--- config.mk ---
export PLATFORM = asap7
export DESIGN_NAME = event_counter_bank_flat
export DESIGN_NICKNAME = d
export VERILOG_FILES = /design/src/rtl/event_counter_bank_if.sv /design/src/rtl/event_counter_bank.sv /design/src/flat_wrapper.sv
export SDC_FILE = /design/constraint.sdc
export NUM_CORES = 1
export LEC_CHECK = 0
export ABC_AREA = 1
export BUFFER_PORTS_ARGS = -buffer_cell BUFx4_ASAP7_75t_R
export CAP_MARGIN = 20
export CORE_MARGIN = 1.2
export CORE_UTILIZATION = 61
export CORNER = BC
export CTS_BUF_LIST = BUFx4_ASAP7_75t_R
export DETAILED_ROUTE_END_ITERATION = 7
export PLACE_DENSITY = 0.84
export SLEW_MARGIN = 20
export SYNTH_ARGS = -nofsm -noshare
export SYNTH_HDL_FRONTEND = slang
export SYNTH_SLANG_ARGS = --single-unit
--- constraint.sdc ---
# times in ps, capacitances in fF
create_clock -name clk -period 270 [get_ports clk]
set_clock_uncertainty 15 [all_clocks]
set_input_delay 54 -clock clk [delete_from_list [all_inputs] [get_ports clk]]
set_output_delay 54 -clock clk [all_outputs]
set_load 0.5 [all_outputs]
--- src/rtl/event_counter_bank_if.sv ---
// event_counter_bank_if: snapshot valid/ready port of the event counter bank
interface event_counter_bank_if #(
  parameter int CHANNELS = 4,
  parameter int WIDTH    = 8
);
  logic                      snap_req;
  logic                      snap_ready;
  logic                      snap_valid;
  logic                      snap_drop;
  logic [CHANNELS*WIDTH-1:0] snap_data;
  modport master (output snap_req, snap_ready, input snap_valid, snap_data, snap_drop);
  modport slave  (input snap_req, snap_ready, output snap_valid, snap_data, snap_drop);
endinterface

--- src/rtl/event_counter_bank.sv ---
// event_counter_bank: per-channel event counters with warm-up gating, wrap/saturate overflow and atomic snapshot
module event_counter_bank #(
  parameter int WIDTH    = 8,
  parameter int CHANNELS = 4,
  parameter int WARMUP   = 4,
  parameter int SATURATE = 0
) (
  input  logic                      clk,
  input  logic                      reset,
  input  logic [CHANNELS-1:0]       en_i,
  input  logic [CHANNELS-1:0]       clr_i,
  output logic [CHANNELS*WIDTH-1:0] count_o,
  output logic [CHANNELS-1:0]       ovf_o,
  output logic                      armed_o,
  event_counter_bank_if.slave       snap
);
  typedef enum logic {WAIT, RUN} warm_t;
  typedef enum logic {IDLE, HOLD} snap_t;
  localparam logic [WIDTH-1:0] MAX  = '1;
  localparam logic [WIDTH-1:0] ONE  = WIDTH'(1);
  localparam logic [8:0]       WARM = 9'(WARMUP);
  warm_t                      warm_q, warm_d;
  snap_t                      snap_q, snap_d;
  logic [7:0]                 wcnt_q, wcnt_d;
  logic [CHANNELS*WIDTH-1:0]  count_q, count_d, data_q, data_d;
  logic [CHANNELS-1:0]        ovf_q, ovf_d;
  logic                       drop_q, drop_d;
  // state registers; reset aborts warm-up, counting and any pending snapshot
  always_ff @(posedge clk) begin
    if (reset) begin
      warm_q  <= WAIT;
      snap_q  <= IDLE;
      wcnt_q  <= '0;
      count_q <= '0;
      ovf_q   <= '0;
      data_q  <= '0;
      drop_q  <= 1'b0;
    end else begin
      warm_q  <= warm_d;
      snap_q  <= snap_d;
      wcnt_q  <= wcnt_d;
      count_q <= count_d;
      ovf_q   <= ovf_d;
      data_q  <= data_d;
      drop_q  <= drop_d;
    end
  end
  // next-state for warm-up and snapshot FSMs; RUN is entered on the WARMUP-th edge (first edge when WARMUP=0)
  always_comb begin
    wcnt_d = (warm_q == WAIT) ? wcnt_q + 8'd1 : wcnt_q;
    warm_d = (warm_q == RUN || {1'b0, wcnt_q} + 9'd1 >= WARM) ? RUN : WAIT;
    snap_d = (snap_q == IDLE) ? (snap.snap_req ? HOLD : IDLE)
                              : ((snap.snap_ready && !snap.snap_req) ? IDLE : HOLD);
    data_d = (snap.snap_req && (snap_q == IDLE || snap.snap_ready)) ? count_q : data_q;
    drop_d = snap_q == HOLD && snap.snap_req && !snap.snap_ready;
  end
  // channel update: clear beats count; overflow pulses in wrap mode, sticks in saturate mode
  always_comb begin
    count_d = count_q;
    ovf_d   = (SATURATE != 0) ? ovf_q : '0;
    for (int i = 0; i < CHANNELS; i++) begin
      if (clr_i[i]) begin
        count_d[i*WIDTH +: WIDTH] = '0;
        ovf_d[i]                  = 1'b0;
      end else if (armed_o && en_i[i]) begin
        if (count_q[i*WIDTH +: WIDTH] != MAX) begin
          count_d[i*WIDTH +: WIDTH] = count_q[i*WIDTH +: WIDTH] + ONE;
        end else begin
          count_d[i*WIDTH +: WIDTH] = (SATURATE != 0) ? MAX : '0;
          ovf_d[i]                  = 1'b1;
        end
      end
    end
  end
  // outputs come straight from registers
  always_comb begin
    armed_o         = warm_q == RUN;
    count_o         = count_q;
    ovf_o           = ovf_q;
    snap.snap_valid = snap_q == HOLD;
    snap.snap_data  = data_q;
    snap.snap_drop  = drop_q;
  end
endmodule

--- src/flat_wrapper.sv ---
// flat-port wrapper written by rule: the top's interface ports become plain ports
module event_counter_bank_flat 
#(
  parameter int WIDTH    = 8,
  parameter int CHANNELS = 4,
  parameter int WARMUP   = 4,
  parameter int SATURATE = 0
)
  (clk, reset, en_i, clr_i, count_o, ovf_o, armed_o, snap_snap_req, snap_snap_ready, snap_snap_valid, snap_snap_data, snap_snap_drop);
  event_counter_bank_if #(.CHANNELS(CHANNELS), .WIDTH(WIDTH)) snap_i ();
  input  logic clk;
  input  logic reset;
  input  logic [CHANNELS-1:0] en_i;
  input  logic [CHANNELS-1:0] clr_i;
  output logic [CHANNELS*WIDTH-1:0] count_o;
  output logic [CHANNELS-1:0] ovf_o;
  output logic armed_o;
  input wire logic [$bits(snap_i.snap_req)-1:0] snap_snap_req;
  input wire logic [$bits(snap_i.snap_ready)-1:0] snap_snap_ready;
  output wire logic [$bits(snap_i.snap_valid)-1:0] snap_snap_valid;
  output wire logic [$bits(snap_i.snap_data)-1:0] snap_snap_data;
  output wire logic [$bits(snap_i.snap_drop)-1:0] snap_snap_drop;
  assign snap_i.snap_req = snap_snap_req;
  assign snap_i.snap_ready = snap_snap_ready;
  assign snap_snap_valid = snap_i.snap_valid;
  assign snap_snap_data = snap_i.snap_data;
  assign snap_snap_drop = snap_i.snap_drop;
  event_counter_bank #(.WIDTH(WIDTH), .CHANNELS(CHANNELS), .WARMUP(WARMUP), .SATURATE(SATURATE)) u_core (.clk(clk), .reset(reset), .en_i(en_i), .clr_i(clr_i), .count_o(count_o), .ovf_o(ovf_o), .armed_o(armed_o), .snap(snap_i));
endmodule
==> results of run 1 <==
## area by class of cell
| cell class | count | area (um^2) |
|---|---|---|
| inverter | 94 | 4.23 |
| tap | 66 | 1.92 |
| fill | 385 | 18.9 |
| multi-input combinational | 207 | 23.7 |
| timing repair buffer | 85 | 8.75 |
| sequential | 79 | 23.0 |
| clock buffer | 9 | 0.919 |
| clock inverter | 7 | 0.408 |
## how the worst max path moves through the flow
stage | from | to | slack, ps | cells past startpoint
floorplan | en_i[3] | u_core.ovf_o[3] | 92 | 7
global placement | u_core.armed_o | u_core.count_o[23] | 58 | 7
detailed placement | u_core.armed_o | u_core.count_o[15] | 55 | 7
CTS | u_core.armed_o | armed_o | 14 | 2
global route | u_core.armed_o | armed_o | 8 | 2
finish | u_core.armed_o | armed_o | 14 | 2
## synth_stat cells, drive strengths merged
| cell | instances | area [um^2] |
|---|---|---|
| AND2 | 4 | 0.350 |
| AND3 | 30 | 2.68 |
| AND4 | 3 | 0.306 |
| AO21 | 17 | 1.49 |
| AOI21 | 5 | 0.583 |
| AOI211 | 2 | 0.350 |
| AOI221 | 3 | 0.612 |
| BUF | 12 | 1.08 |
| DFFHQN | 79 | 23.0 |
| INV | 94 | 4.23 |
| NAND2 | 44 | 4.08 |
| NAND3 | 9 | 1.97 |
| NOR2 | 36 | 4.26 |
| NOR3 | 5 | 1.33 |
| OA21 | 8 | 0.816 |
| OA211 | 33 | 3.85 |
| OAI21 | 5 | 0.583 |
| OR2 | 1 | 0.0875 |
| XOR2 | 2 | 0.321 |
## power by group
group,switching [mW],leakage (nW),total [mW],internal [mW]
registers,0.0331,12.9,0.512,0.479
clock network,0.151,0.913,0.239,0.0879
logic,0.0872,25.1,0.178,0.0912
## worst max-delay path, stage by stage, from the launching register on
cell	delay, ps
DFFHQNx1	76
INVx1	33
BUFx4	29
## state kept, by name, indices dropped and copies added, names as in the netlist
| signal | flops |
|---|---|
| u_core.armed_o | 1 |
| u_core.count_o | 32 |
| u_core.ovf_o | 4 |
| u_core.snap.snap_data | 32 |
| u_core.snap.snap_drop | 1 |
| u_core.snap.snap_valid | 1 |
| u_core.wcnt_q | 8 |
## cell families (layout without fill, tap and decap cells)
family	Yosys count	in the layout	synth area share [%]
buf+inv	106	195	10.2
flops	79	79	44.3
xor+xnor	2	2	0.617
compound gates	73	73	15.9
simple gates	132	132	29.0
## cell usage in the layout (no fill, tap or decap), drive strengths merged
cell    count
INV       101
NAND2      44
NOR2       36
AO21       17
BUF        94
AOI211      2
AOI221      3
AND4        3
OA21        8
XOR2        2
DFFHQN     79
AND2        4
NAND3       9
NOR3        5
OAI21       5
OA211      33
AOI21       5
OR2         1
AND3       30
## per-layer routing
metal  GRT usage, %  up-vias
M5             3.22        2
M3             15.7      164
M4             2.65       57
M6                0        0
M1                -     1398
M7                0        -
M2             18.3     1719
==> flow_metrics.py, run 1 <==
metrics = {
    "run_status": {
        "outcome": "complete, no violations",
    },
    "floorplan": {
        "core-area_um2": 81.8,
        "die_w_um": 11.6,
        "die_height_um": 11.6,
        "ios": 83,
        "fp.dieArea_um2": 135,
        "start_util_pct": 63.6,
        "rows": 33,
    },
    "power": {
        "p_per_area_nw_per_um2": 14800,
        "p_leak_nw": 38.9,
        "ir_worst_vdd_mv": 4.11,
        "power.total_uw": 930,
    },
    "setup_path": {
        "worstRegToRegCells": 5,
        "r2r-start": "u_core.armed_o",
        "critPathCaptureType": "output port",
        "arrival_ps": 187,
        "required_ps": 201,
        "regToRegSetupSlack_ps": 60,
        "worstSetupPathType": "register to output port",
        "path_max_fanout": 9,
        "rr_endpoint": "u_core.count_o[1]",
        "startpoint_type": "register",
    },
    "synthesis": {
        "seq_area_frac_synth_pct": 44.3,
        "ys_ff_latch": 79,
        "yosysWarnings": 1,
        "ys_types": 27,
        "syn_area_um2": 52.0,
        "synth_nets": 404,
        "avgSynthCellArea_um2": 0.133,
        "syn_inst": 392,
    },
    "layout": {
        "layout-drive-gt1-share_pct": 39.9,
        "syn_to_final_growth_pct": 21.0,
        "final_area_um2": 62.9,
        "stdcell_count": 547,
        "final_util_pct": 76.9,
        "fin_nets": 488,
        "diodes": 0,
    },
    "route": {
        "viasPerCell": 6.11,
        "vias": 3340,
        "wl_m4_um": 70,
        "drc": 0,
        "drt-total-wl_um": 883,
        "wire_per_inst_um": 1.61,
        "wl_m2_um": 350,
        "drtAntennaViolNets": 0,
        "firstDrtPassIters": 4,
        "wl_m3_um": 419,
        "drt_iter0_markers": 71,
    },
    "global_routing": {
        "grt_max_degree": 65,
        "grt_usage_pct": 8.16,
        "grt_pass1_wl_um": 1470,
        "grt_pass1_vias": 3250,
        "grt.overflow.total": 0,
    },
    "clocking": {
        "path_clk_slew_ps": 19,
        "htree_levels": 3,
        "cts_setup_buffers": 0,
        "clk_latency_ps": 47,
        "cts_resized": 0,
        "cts_tree": "built",
        "postCtsHoldBufs": 0,
        "cts_made_buffers": 9,
        "cts_max_path_buffers": 2,
        "clock_sinks": 79,
        "cts_root_buffer": "BUFx4",
    },
    "hold_path": {
        "holdPathStages": 2,
        "hold_end": "u_core.snap.snap_drop",
        "hp-class": "primary input to register",
        "hold_start": "snap_snap_req",
    },
    "sta": {
        "maxSlewViolCount": 0,
        "rsz0062_at_grt": "no",
        "period_share_pct": 94.8,
        "finalSetupTns_ps": 0,
        "hold_viol_final": 0,
        "max-slew-margin-rel_pct": 62.2,
        "worstMarginPinSlew_ps": 121,
        "fmax_mhz": 3910,
        "min_period_ps": 256,
        "whs_ps": 8.32,
        "timing.final.ws_setup_ps": 14.0,
        "finalSetupViolCount": 0,
    },
    "placement": {
        "gp_congestion": 0.535,
        "placedCellCount": 531,
        "port_buffers": 82,
        "pre_cts_slack_ps": 55.3,
        "dp_hpwl_um": 674,
        "dpl_cell_area_um2": 61.6,
    },
    "flow_run": {
        "cap_violations": 0,
    },
}
Power figures use the tool's default switching activity.
==> run 2: changes to the inputs <==
Settings changed: CORE_UTILIZATION 61 to 25, PLACE_DENSITY 0.84 to 0.4.
==> flow_metrics.py, run 2 (same netlist as run 1, synthesis figures left out) <==
metrics = {
    "clocking": {
        "cts_max_path_buffers": 2,
        "postCtsHoldBufs": 0,
        "cts_tree": "built",
        "cts_made_buffers": 9,
        "htree_levels": 3,
        "cts_setup_buffers": 0,
        "clock_sinks": 79,
        "clk_latency_ps": 47,
        "cts_root_buffer": "BUFx4",
        "cts_resized": 0,
        "path_clk_slew_ps": 18,
    },
    "floorplan": {
        "start_util_pct": 25.8,
        "core-area_um2": 202,
        "die_w_um": 16.8,
        "fp.dieArea_um2": 283,
        "ios": 83,
        "rows": 52,
        "die_height_um": 16.8,
    },
    "global_routing": {
        "grt_pass1_vias": 3263,
        "grt.overflow.total": 0,
        "grt_pass1_wl_um": 1650,
        "grt_usage_pct": 4.63,
        "grt_max_degree": 49,
    },
    "layout": {
        "diodes": 0,
        "syn_to_final_growth_pct": 23.7,
        "mostFrequentLayoutCells": "BUFx4 (93), INVx1 (86), DFFHQNx1 (79)",
        "layout-drive-gt1-share_pct": 40.3,
        "fin_nets": 491,
        "final_area_um2": 64.4,
        "mostFrequentLayoutCell": "BUFx4",
    },
    "power": {
        "p_per_area_nw_per_um2": 14900,
        "ir_worst_vdd_mv": 2.86,
        "p_leak_nw": 39.2,
        "power.total_uw": 956,
    },
    "setup_path": {
        "arrival_ps": 161,
        "slowest_stage": "DFFHQNx1",
        "path_max_fanout": 7,
        "cpPeakStageDelay_ps": 52,
        "cp_cell_sequence": "BUFx3, INVx1, BUFx4",
        "crit_family": "buffers and inverters",
        "startpoint_type": "register",
        "critPathCaptureType": "output port",
        "worst-path-buf-inv": 3,
        "required_ps": 201,
        "worstSetupPathType": "register to output port",
    },
    "run_status": {
        "outcome": "complete, no violations",
    },
    "placement": {
        "dpl_cell_area_um2": 62.9,
        "pre_cts_slack_ps": 62.7,
        "gp_congestion": 0.523,
        "port_buffers": 82,
        "dp_hpwl_um": 784,
    },
    "route": {
        "vias": 3376,
        "firstDrtPassIters": 4,
        "drc": 0,
        "wire_per_inst_um": 1.75,
        "drt_iter0_markers": 59,
        "viasPerCell": 5.74,
        "drt-total-wl_um": 1030,
        "drtAntennaViolNets": 0,
    },
    "sta": {
        "maxSlewViolCount": 0,
        "worstMarginPinSlew_ps": 78.6,
        "period_share_pct": 85.3,
        "fmax_mhz": 4340,
        "whs_ps": 7.62,
        "timing.final.ws_setup_ps": 39.8,
        "finalSetupViolCount": 0,
        "finalSetupTns_ps": 0,
        "rsz0062_at_grt": "no",
        "hold_viol_final": 0,
        "max-slew-margin-rel_pct": 75.4,
        "min_period_ps": 230,
    },
    "flow_run": {
        "cap_violations": 0,
    },
    "hold_path": {
        "hp-class": "primary input to register",
    },
}
-- run 2: cell types whose count changed in the layout (fill, tap and decap cells not counted) --
cell,previous run,this run
BUFx3,1,5
INVx2,15,11
BUFx4,91,93
INVx3,0,2
BUFx6f,2,1
-- run 2: through the flow --
step	cells	utilization, %
after floorplan	392	-
after global placement	572	31.2
after detailed placement	572	31.2
after CTS	588	31.9
after global routing	588	31.9
final	588	31.9
-- run 2: layer usage --
| layer | vias to the layer above | wire length, um | GRT usage (%) | part of all wire (%) |
|---|---|---|---|---|
| M2 | 1757 | 426 | 10.0 | 41 |
| M1 | 1403 | - | - | - |
| M3 | 151 | 470 | 8.63 | 46 |
| M7 | - | 0 | 0 | 0 |
| M5 | 0 | 74 | 2.73 | 7.2 |
| M6 | 0 | 0 | 0 | 0 |
| M4 | 65 | 58 | 1.40 | 5.6 |
-- run 2: worst paths after layout --
check / start / end / slack, ps / cells after the start
max: u_core.armed_o / armed_o / 40 / 3
min: snap_snap_req / u_core.snap.snap_drop / 8 / 2
max reg2reg: u_core.armed_o / u_core.count_o[7] / 70 / 8
min reg2reg: u_core.wcnt_q[4] / u_core.wcnt_q[4] / 28 / 1
-- run 2: power by group --
| group | switching, mW | internal (mW) |
|---|---|---|
| Clock | 0.156 | 0.104 |
| Sequential | 0.0241 | 0.479 |
| Combinational | 0.0995 | 0.0933 |
| Total | 0.280 | 0.677 |
-- run 2: final cells by class --
class,instances,area [um^2]
clock inverters,5,0.321
repair buffers,88,8.95
well taps,104,3.03
clock buffers,11,1.12
flip-flops and latches,79,23.0
multi-input cells,207,23.7
inverters,94,4.23
fillers,993,137
